--- config.mk ---
export PLATFORM = ihp-sg13g2
export DESIGN_NAME = mem_arbiter
export DESIGN_NICKNAME = d
export VERILOG_FILES = /design/src/rtl/mem_arbiter_pkg.sv /design/src/rtl/mem_arbiter_rr_arb2.sv /design/src/rtl/mem_arbiter.sv
export SDC_FILE = /design/constraint.sdc
export NUM_CORES = 1
export LEC_CHECK = 0
export ABC_CLOCK_PERIOD_IN_PS = 1300
export BUFFER_PORTS_ARGS = -buffer_cell sg13g2_buf_4
export CORE_MARGIN = 24
export CORE_UTILIZATION = 35
export DETAILED_ROUTE_END_ITERATION = 16
export HOLD_SLACK_MARGIN = 0.06
export MAX_ROUTING_LAYER = Metal4
export SETUP_SLACK_MARGIN = 0.1
export SYNTH_ARGS = -nofsm -noshare
export SYNTH_HDL_FRONTEND = slang
export SYNTH_SLANG_ARGS = --single-unit
export TNS_END_PERCENT = 30
--- constraint.sdc ---
create_clock -name clk -period 1.3 [get_ports clk]
set_input_delay 0 -clock clk [delete_from_list [all_inputs] [get_ports clk]]
set_output_delay 0 -clock clk [all_outputs]
set_load 0.05 [all_outputs]
--- src/rtl/mem_arbiter_pkg.sv ---
// Shared definitions for the unified-memory arbiter: FSM encoding, port ids
// and default bus widths.
package mem_arbiter_pkg;

  localparam int ADDR_W_DEF = 16;
  localparam int DATA_W_DEF = 16;

  localparam logic [1:0] ST_IDLE  = 2'd0;
  localparam logic [1:0] ST_ISSUE = 2'd1;
  localparam logic [1:0] ST_WAIT  = 2'd2;

  typedef enum logic {
    PORT_FETCH = 1'b0,
    PORT_DATA  = 1'b1
  } port_e;

endpackage

--- src/rtl/mem_arbiter_rr_arb2.sv ---
// Two-way round-robin picker. The requester that was not granted last wins a tie;
// a lone requester always wins.
module rr_arb2
  import mem_arbiter_pkg::*;
(
  input  logic  clk,
  input  logic  reset,
  input  logic  req_fetch,
  input  logic  req_data,
  input  logic  update,
  input  port_e grant_port,
  output logic  any,
  output port_e pick
);

  port_e last_grant;

  always_ff @(posedge clk) begin
    if (reset) begin
      last_grant <= PORT_FETCH;
    end else if (update) begin
      last_grant <= grant_port;
    end
  end

  always_comb begin
    any  = req_fetch | req_data;
    pick = PORT_FETCH;
    if (req_fetch && req_data) begin
      pick = (last_grant == PORT_FETCH) ? PORT_DATA : PORT_FETCH;
    end else if (req_data) begin
      pick = PORT_DATA;
    end
  end

endmodule

--- src/rtl/mem_arbiter.sv ---
// Shares the single-port unified memory between instruction fetch and lw/sw,
// issuing one access at a time and returning read data after MEM_LAT cycles.
//
// state    | meaning
// ST_IDLE  | sample requests, latch winner's command, raise gnt/mem_en
// ST_ISSUE | access on the memory bus; writes finish here
// ST_WAIT  | count down read latency, capture mem_rdata at terminal count
module mem_arbiter
  import mem_arbiter_pkg::*;
#(
  parameter int ADDR_W  = ADDR_W_DEF,
  parameter int DATA_W  = DATA_W_DEF,
  parameter int MEM_LAT = 1
) (
  input  logic              clk,
  input  logic              reset,
  input  logic              if_req,
  input  logic [ADDR_W-1:0] if_addr,
  output logic              if_gnt,
  output logic              if_rvalid,
  output logic [DATA_W-1:0] if_rdata,
  input  logic              d_req,
  input  logic              d_we,
  input  logic [ADDR_W-1:0] d_addr,
  input  logic [DATA_W-1:0] d_wdata,
  output logic              d_gnt,
  output logic              d_rvalid,
  output logic [DATA_W-1:0] d_rdata,
  output logic              mem_en,
  output logic              mem_we,
  output logic [ADDR_W-1:0] mem_addr,
  output logic [DATA_W-1:0] mem_wdata,
  input  logic [DATA_W-1:0] mem_rdata
);

  localparam int CNT_W = $clog2(MEM_LAT + 1);

  generate
    if (MEM_LAT < 1 || MEM_LAT > 7) begin : g_bad_lat
      $error("mem_arbiter: MEM_LAT=%0d outside 1..7", MEM_LAT);
    end
  endgenerate

  logic [1:0]       state;
  logic [CNT_W-1:0] cnt;
  port_e            cmd_port;
  logic             cmd_we;
  logic             arb_any;
  port_e            arb_pick;

  rr_arb2 u_rr (
    .clk        (clk),
    .reset      (reset),
    .req_fetch  (if_req),
    .req_data   (d_req),
    .update     (state == ST_ISSUE),
    .grant_port (cmd_port),
    .any        (arb_any),
    .pick       (arb_pick)
  );

  always_ff @(posedge clk) begin
    if (reset) begin
      state     <= ST_IDLE;
      cnt       <= '0;
      cmd_port  <= PORT_FETCH;
      cmd_we    <= 1'b0;
      if_gnt    <= 1'b0;
      if_rvalid <= 1'b0;
      if_rdata  <= '0;
      d_gnt     <= 1'b0;
      d_rvalid  <= 1'b0;
      d_rdata   <= '0;
      mem_en    <= 1'b0;
      mem_we    <= 1'b0;
      mem_addr  <= '0;
      mem_wdata <= '0;
    end else begin
      if_gnt    <= 1'b0;
      d_gnt     <= 1'b0;
      if_rvalid <= 1'b0;
      d_rvalid  <= 1'b0;
      mem_en    <= 1'b0;
      mem_we    <= 1'b0;
      case (state)
        ST_IDLE: begin
          // Command is latched straight onto the registered memory bus so that
          // gnt and mem_en appear together in the ISSUE cycle.
          if (arb_any) begin
            state    <= ST_ISSUE;
            cmd_port <= arb_pick;
            mem_en   <= 1'b1;
            if (arb_pick == PORT_DATA) begin
              cmd_we    <= d_we;
              mem_we    <= d_we;
              mem_addr  <= d_addr;
              mem_wdata <= d_wdata;
              d_gnt     <= 1'b1;
            end else begin
              cmd_we    <= 1'b0;
              mem_addr  <= if_addr;
              mem_wdata <= '0;
              if_gnt    <= 1'b1;
            end
          end
        end
        ST_ISSUE: begin
          if (cmd_we) begin
            state <= ST_IDLE;
          end else begin
            state <= ST_WAIT;
            cnt   <= CNT_W'(MEM_LAT);
          end
        end
        ST_WAIT: begin
          cnt <= cnt - CNT_W'(1);
          if (cnt == CNT_W'(1)) begin
            state <= ST_IDLE;
            if (cmd_port == PORT_DATA) begin
              d_rdata  <= mem_rdata;
              d_rvalid <= 1'b1;
            end else begin
              if_rdata  <= mem_rdata;
              if_rvalid <= 1'b1;
            end
          end
        end
        default: state <= ST_IDLE;
      endcase
    end
  end

endmodule
==> results.txt, run 1 <==
outcome: finished, violations left
failing checks: max-fanout violations
Die Area: 0.0347 sq mm
n_taps: 0
antenna violations before repair: 0
most instantiated cells after synthesis: 76 x dfrbpq_1, 50 x nor2b_1, 39 x inv_1, 35 x o21ai_1
Seq/Total Area, Yosys: 55.7%
routed length on Metal3: 8.17 mm
grt total ovfl: 0
DRT iter0 DRCs: 154
clock latency on the worst-skew pair: 0.33 ns
Die Span Y: 186 um
P_sw: 1.17 mW
crit path max fanout: 8
first-pass GRT wire length: 26.6 mm
HPWL Detailed: 13.1 mm
synthesized area per cell: 18.9 sq um
Slew Viols, Final: 0
Num CTS Buffers: 17
RSZ-0062 raised after global routing: true
gr usage total: 9.70%
period utilisation layout: 86.1%
Comb pwr share: 16.3%
flops & latches, synth: 76
fmax: 0.893 GHz
area share of xor/xnor cells in the synthesized design: 0%
clk slew on worst S/H paths: 0.03 ns
final hold violation count: 0
WL Metal4: 292 um
setup_tns: 0 ns
mux contribution to synthesized area: 8.68%
P&R area growth vs syn: 62.0%
cell count after synthesis: 353
Final Setup Violations: 0
CP Class: flip-flop to flip-flop
IO Pins: 139
peak supply drop: 5.74 mV
relative slew slack: 86.2%
DR WL/cell: 25.8 um
top cells by area, synth: dfrbpq_1 56%, mux2_1 8.7%, a221oi_1 6.9%, nor2b_1 6.8%, o21ai_1 4.7%
WP data required: 1.51 ns
nets@finish: 743
Max Cap Violations: 0
share of the synthesized area in the top cell type: 55.7%
Starting Density: 36.7%
Worst setup SP type: flip-flop
Vias: 3,386
min-delay worst type: primary input to flip-flop
max-fanout violation count: 1
CTS max path bufs: 2
cell taking the most area after synthesis: dfrbpq_1
core area: 0.0182 sq mm
H-tree depth: 4
root buf cell: buf_4
Arr. time, crit path: 1.33 ns
post-layout min period: 1.12 ns
clk_skew: 0.00808 ns
power share of the clock group: 26.4%
post-placement cell area: 0.00923 sq mm
Post-Syn Area: 0.00669 sq mm
I/O Buffers: 138
pwr dens: 546 mW/mm^2
CTS Sinks: 76
fin area: 0.0108 sq mm
Least-Margin Pin Slew: 0.345 ns
Int Power: 4.74 mW
simple-gate share of the synthesized area: 14.4%
ANT cells: 0
Routability Congestion: 0.714
vias in the first global route: 3,785
Reg power frac: 57.3%
Sw Share: 19.9%
final wirelength: 17.5 mm
Pre-Repair DR Iteration Count: 4
pin count of the biggest net entering global routing: 17
Leakage: 561 nW
DRC Markers: 0
most common cell in the synthesized netlist: dfrbpq_1
wire length on Metal2: 9.00 mm
Die Wd: 186 um
post-synth cell types: 26
yosys warns: 1
CTS tree: done
via density per instance: 5.01
Compound-Gate Fraction of Synth Area: 12.1%
largest family of logic cells by synthesized area: simple AND/OR/NAND/NOR gates
Synth Flop Type: dfrbpq_1
Site Rows: 35
CP Capture Type: flip-flop
Routed Antenna Nets: 0
layout cell share with drive strength beyond 1: 24.6%
==> final cells by class <==
class | count | area [sq um]
Clock buffer | 17 | 392
Sequential cell | 76 | 3720
Clock inverter | 4 | 21.8
Tie cell | 76 | 552
Timing Repair Buffer | 258 | 3570
Multi-Input combinational cell | 205 | 2360
Inverter | 40 | 220
Fill cell | 924 | 7390
==> layout by cell type, fill, tap and decap left out, types with 3 or more instances in the layout <==
| cell | count |
|---|---|
| a221oi_1 | 32 |
| and2_1 | 17 |
| buf_1 | 42 |
| buf_2 | 3 |
| buf_4 | 141 |
| buf_8 | 18 |
| dfrbpq_1 | 76 |
| dlygate4sd3_1 | 71 |
| inv_1 | 43 |
| mux2_1 | 32 |
| nand4_1 | 17 |
| nor2_1 | 6 |
| nor2b_1 | 50 |
| o21ai_1 | 35 |
| or2_1 | 3 |
| tiehi | 76 |
==> flip-flops by register name, indices dropped and copies added (netlist names), 2 cells and up <==
name       flops
state          2
if_rdata      16
mem_addr      16
mem_wdata     16
d_rdata       16
==> per-stage QoR <==
stage,worst slack (ns),utilization [%],cells,power (mW),hold slack (ns)
floorplan,0.367,-,428,3.91,0.102
global placement,0.189,50.6,580,4.22,0.159
detailed placement,0.165,50.6,580,4.23,0.159
CTS,0.123,59.4,673,5.96,0.185
global route,0.0861,59.5,676,6.15,0.192
finish,0.180,59.5,676,5.91,0.218
==> logic make-up (layout without fill, tap and decap cells) <==
logic type,after synthesis,in the layout
buffers and inverters,71,319
AO/OA/AOI/OAI,70,70
other,1,76
flip-flops,76,76
multiplexers,32,32
AND/OR/NAND/NOR,103,103
==> critical path: stages (launching register included) <==
cell and delay (ns):
dfrbpq_1 0.22, nand3b_1 0.17, nor2_2 0.24, buf_4 0.20, mux2_1 0.17
==> power by group through the flow <==
| stage | sequential, mW | clock, mW | combinational, mW |
|---|---|---|---|
| CTS | 3.39 | 1.62 | 0.957 |
| global placement | 3.42 | 0 | 0.808 |
| finish | 3.39 | 1.56 | 0.966 |
| floorplan | 3.60 | 0 | 0.313 |
| global route | 3.40 | 1.71 | 1.04 |
| detailed placement | 3.42 | 0 | 0.813 |
==> repair_timing <==
| action | 4_1_cts | 5_1_grt |
|---|---|---|
| hold endpoints to repair | 71 | 0 |
| endpoints found under the setup margin | 0 | 10 |
| setup buffers | 0 | 4 |
| resized for setup | 0 | 3 |
| hold buffers | 72 | 0 |
==> worst paths after layout <==
check               startpoint              end  slack [ns]  cells after the start
setup / recovery      state[1]      if_rdata[9]        0.18                      4
hold / removal           reset  u_rr.last_grant        0.22                      3
setup reg to reg      state[1]      if_rdata[9]        0.18                      4
hold reg to reg   mem_wdata[8]     mem_wdata[8]        0.30                      2
==> routing by layer <==
layer / GRT usage (%) / vias up / share of wire (%)
Metal1: - / 1856 / -
Metal3: 11.6 / 49 / 47
Metal5: - / - / 0
Metal4: 0 / 0 / 1.7
Metal2: 16.9 / 1481 / 52
Note: power is estimated with default switching activity, not from simulation.
==> run 2: changes to the inputs <==
--- a/config.mk
+++ b/config.mk
@@ -7,11 +7,14 @@
 export LEC_CHECK = 0
 export ABC_CLOCK_PERIOD_IN_PS = 1300
 export BUFFER_PORTS_ARGS = -buffer_cell sg13g2_buf_4
+export CELL_PAD_IN_SITES_DETAIL_PLACEMENT = 0
+export CELL_PAD_IN_SITES_GLOBAL_PLACEMENT = 1
 export CORE_MARGIN = 24
 export CORE_UTILIZATION = 35
 export DETAILED_ROUTE_END_ITERATION = 16
 export HOLD_SLACK_MARGIN = 0.06
 export MAX_ROUTING_LAYER = Metal4
+export PLACE_DENSITY_LB_ADDON = 0.1
 export SETUP_SLACK_MARGIN = 0.1
 export SYNTH_ARGS = -nofsm -noshare
 export SYNTH_HDL_FRONTEND = slang
==> run 2 against run 1 <==
Against the previous run:
- fmax is 0.61% higher
- the run still ends with max-fanout violations unresolved
- clock-buffer cell count unchanged
- clock power is essentially flat
- sequential power about the same
- global-route usage down 0.68 points
- largest power group unchanged
- clock skew down 0.0054 ns
==> results.txt, run 2 (synthesis results as in run 1) <==
max-fanout violation count: 1
min-delay worst type: primary input to flip-flop
fmax: 0.899 GHz
Least-Margin Pin Slew: 0.280 ns
relative slew slack: 88.8%
CP Class: flip-flop to flip-flop
leading cell type in the layout, fill and taps excluded: buf_4
pwr dens: 546 mW/mm^2
ANT cells: 0
Routability Congestion: 0.656
layout cell share with drive strength beyond 1: 24.2%
Routed Antenna Nets: 0
fin area: 0.0108 sq mm
IO Pins: 139
CTS tree: done
pin count of the biggest net entering global routing: 17
placed cell count: 581
DRC Markers: 0
setup_tns: 0 ns
via density per instance: 4.90
Site Rows: 35
Vias: 3,300
Leakage: 555 nW
Num CTS Buffers: 17
HPWL Detailed: 13.0 mm
clk slew on worst S/H paths: 0.03 ns
first-pass GRT wire length: 24.9 mm
CTS Sinks: 76
Pre-Repair DR Iteration Count: 4
grt total ovfl: 0
most frequent cells in the layout: 139 x buf_4, 76 x dfrbpq_1, 76 x tiehi, 71 x dlygate4sd3_1, 50 x nor2b_1
final wirelength: 16.5 mm
Worst setup SP type: flip-flop
core area: 0.0182 sq mm
Die Span Y: 186 um
outcome: finished, violations left
DRT iter0 DRCs: 94
Arr. time, crit path: 1.33 ns
root buf cell: buf_4
failing checks: max-fanout violations
clk_skew: 0.00269 ns
hold slack final: 0.210 ns
WP data required: 1.52 ns
peak supply drop: 6.04 mV
final hold violation count: 0
Max Cap Violations: 0
Die Area: 0.0347 sq mm
CP Capture Type: flip-flop
post-layout min period: 1.11 ns
H-tree depth: 4
period utilisation layout: 85.6%
gr usage total: 9.02%
clock latency on the worst-skew pair: 0.33 ns
Slew Viols, Final: 0
post-placement cell area: 0.00919 sq mm
P&R area growth vs syn: 61.0%
vias in the first global route: 3,666
Post-Layout Cell Count: 673
CTS max path bufs: 2
Pwr Total: 5.88 mW
Final Setup Violations: 0
n_taps: 0
crit path max fanout: 8
DR WL/cell: 24.5 um
Starting Density: 36.7%
antenna violations before repair: 0
nets@finish: 740
RSZ-0062 raised after global routing: true
Die Wd: 186 um
I/O Buffers: 138
-- run 2: worst paths after layout --
path | slack (ns) | to | startpoint | depth (start not counted)
worst max-delay path | 0.19 | if_rdata[3] | state[0] | 4
worst min register to register | 0.30 | mem_wdata[2] | mem_wdata[2] | 2
worst max register to register | 0.19 | if_rdata[3] | state[0] | 4
worst min-delay path | 0.21 | mem_addr[3] | reset | 3
-- run 2: metal layers --
layer   GRT usage (%)  part of all wire (%)  routed length, um
Metal2           16.2                    55               9040
Metal3           10.5                    44               7320
Metal4              0                  0.56                 92
Metal5              -                     0                  0
-- run 2: cell type report --
cell class	count	area, sq um
inverter	40	220
sequential	76	3720
clock buffer	17	392
timing repair buffer	255	3510
clock inverter	4	21.8
multi-input combinational	205	2360
fill	969	7460
tie	76	552
-- run 2: what timing repair did --
action	4_1_cts	5_1_grt
hold buffers	71	0
setup buffers	0	0
gates resized for setup	0	1
endpoints found under the setup margin	0	4
endpoints found under the hold margin	68	0
-- run 2: stage by stage --
stage          utilization (%)  setup slack [ns]
6_report                  59.1             0.187
5_1_grt                   59.1            0.0977
3_3_place_gp              50.4             0.212
3_5_place_dp              50.4             0.170
2_1_floorplan                -             0.367
4_1_cts                   59.1             0.168
-- run 2: critical path, stage by stage, from the launching register on --
cell,delay (ns)
dfrbpq_1,0.21
nand3b_1,0.20
nor2_2,0.20
buf_2,0.20
mux2_1,0.18
-- run 2: power by group --
part / switching, mW / internal, mW
combinational: 0.486 / 0.452
sequential: 0.0487 / 3.34
clock: 0.623 / 0.936
==> run 3: changes to the inputs <==
--- a/config.mk
+++ b/config.mk
@@ -5,7 +5,7 @@
 export SDC_FILE = /design/constraint.sdc
 export NUM_CORES = 1
 export LEC_CHECK = 0
-export ABC_CLOCK_PERIOD_IN_PS = 1300
+export ABC_CLOCK_PERIOD_IN_PS = 1100
 export BUFFER_PORTS_ARGS = -buffer_cell sg13g2_buf_4
 export CELL_PAD_IN_SITES_DETAIL_PLACEMENT = 0
 export CELL_PAD_IN_SITES_GLOBAL_PLACEMENT = 1
==> constraint.sdc (replaced) <==
create_clock -name clk -period 1.1 [get_ports clk]
set_input_delay 0 -clock clk [delete_from_list [all_inputs] [get_ports clk]]
set_output_delay 0 -clock clk [all_outputs]
set_load 0.05 [all_outputs]
==> run 3 against run 2 <==
Against the previous run:
- the run still ends with max-fanout violations unresolved
- register-to-register slack lost 0.02 ns
- worst setup slack got worse by 0.019 ns
- via count is 1.3% higher
- sequential power rose by 18%
- non-clock buffer count increased by 10
- clock skew up 0.00070 ns
- die area unchanged
- power rose by 19%
- fmax is 19% higher
- final cell count up 1.5%
- critical endpoint is now if_rdata[10]
==> results.txt, run 3 (synthesis results as in run 1) <==
outcome: finished, violations left
failing checks: max-fanout violations
leading cell type in the layout, fill and taps excluded: buf_4
CP Class: flip-flop to flip-flop
critical path launch point: state[0]
Site Rows: 35
clk_skew: 0.00340 ns
grt total ovfl: 0
H-tree depth: 4
pin count of the biggest net entering global routing: 17
RSZ-0062 raised after global routing: true
Routed Antenna Nets: 0
antenna violations before repair: 0
CP Capture Point: if_rdata[10]
I/O Buffers: 138
WL Metal4: 169 um
flop2flop setup slack: 0.17 ns
max-fanout violation count: 1
DRC Markers: 0
crit path max fanout: 8
nets@finish: 750
Die Span Y: 186 um
fmax: 1.07 GHz
via density per instance: 4.89
WP data required: 1.31 ns
R2R cell count: 4
root buf cell: buf_4
HPWL Detailed: 12.9 mm
clk slew on worst S/H paths: 0.03 ns
layout cell share with drive strength beyond 1: 26.5%
ANT cells: 0
Pre-Repair DR Iteration Count: 4
R2R Path Start: state[0]
peak supply drop: 8.71 mV
Final Setup Violations: 0
Die Wd: 186 um
DR WL/cell: 24.0 um
relative slew slack: 92.6%
min-delay worst type: primary input to flip-flop
Routability Congestion: 0.647
Die Area: 0.0347 sq mm
IO Pins: 139
Least-Margin Pin Slew: 0.186 ns
DRT iter0 DRCs: 90
routed length on Metal3: 7.33 mm
Max Cap Violations: 0
Vias: 3,343
pwr dens: 639 mW/mm^2
CTS Sinks: 76
period utilisation layout: 84.7%
most frequent cells in the layout: 147 x buf_4, 76 x tiehi, 74 x dfrbpq_1, 68 x dlygate4sd3_1, 50 x nor2b_1
core area: 0.0182 sq mm
Max stage delay on crit path: 0.20 ns
final hold violation count: 0
P&R area growth vs syn: 63.5%
Starting Density: 36.7%
Num CTS Buffers: 17
CP Capture Type: flip-flop
final core occ: 60.0%
Slew Viols, Final: 0
vias in the first global route: 3,726
final wirelength: 16.4 mm
Worst setup SP type: flip-flop
slowest cell on the critical path: dfrbpq_2
CTS tree: done
Arr. time, crit path: 1.14 ns
n_taps: 0
first-pass GRT wire length: 25.1 mm
Leakage: 551 nW
clock latency on the worst-skew pair: 0.33 ns
wire length on Metal2: 8.91 mm
gr usage total: 9.04%
CTS max path bufs: 2
Worst R2R End: if_rdata[10]
crit path cell chain: nand3b_1 > nor2_2 > buf_8 > mux2_1
setup_tns: 0 ns
post-layout min period: 0.932 ns
[run 3: cell type report]
type / instances / area [sq um]
Sequential cell: 76 / 3730
Fill cell: 941 / 7290
Tie cell: 76 / 552
Clock inverter: 4 / 21.8
Multi-Input combinational cell: 205 / 2360
Clock buffer: 17 / 392
Inverter: 40 / 220
Timing Repair Buffer: 265 / 3660
[run 3: critical path, delay by kind of cell (launching register included)]
family / cells / cell delay (ns)
AND/OR/NAND/NOR: 2 / 0.33
flip-flops: 1 / 0.20
multiplexers: 1 / 0.16
buffers and inverters: 1 / 0.13
[run 3: worst min-delay path by stage]
stage | from | cells past startpoint | end
6_report | d_wdata[3] | 4 | mem_wdata[3]
5_1_grt | d_wdata[13] | 4 | mem_wdata[13]
4_1_cts | d_wdata[3] | 4 | mem_wdata[3]
3_5_place_dp | d_wdata[13] | 3 | mem_wdata[13]
3_3_place_gp | d_wdata[12] | 3 | mem_wdata[12]
2_1_floorplan | d_we | 2 | mem_we
[run 3: power by group]
| group | switching [mW] | internal [mW] |
|---|---|---|
| Sequential | 0.0561 | 3.95 |
| Combinational | 0.582 | 0.566 |
| Clock | 0.731 | 1.10 |
| Total | 1.37 | 5.62 |
[run 3: metrics by stage]
stage | power [mW] | worst slack [ns] | area [sq um] | hold slack [ns] | cells
global placement | 5.00 | 0.109 | 9280 | 0.173 | 587
CTS | 7.03 | 0.0947 | 10800 | 0.207 | 677
detailed placement | 5.01 | 0.0785 | 9280 | 0.177 | 587
floorplan | 4.62 | 0.167 | 7230 | 0.102 | 428
finish | 6.99 | 0.168 | 10900 | 0.221 | 683
global route | 7.26 | 0.0950 | 10900 | 0.208 | 683
[run 3: repair_timing]
item | 4_1_cts | 5_1_grt
hold endpoints to repair | 74 | 0
resized for setup | 2 | 19
setup buffers | 1 | 6
setup endpoints to repair | 28 | 60
hold buffers | 68 | 0
pin swaps | 0 | 10
[run 3: routing by layer]
layer,global-route usage [%],share of wire (%),up-vias
Metal1,-,-,1864
Metal2,16.0,54,1445
Metal3,10.6,45,34
Metal4,0,1.0,0
Metal5,-,0,-
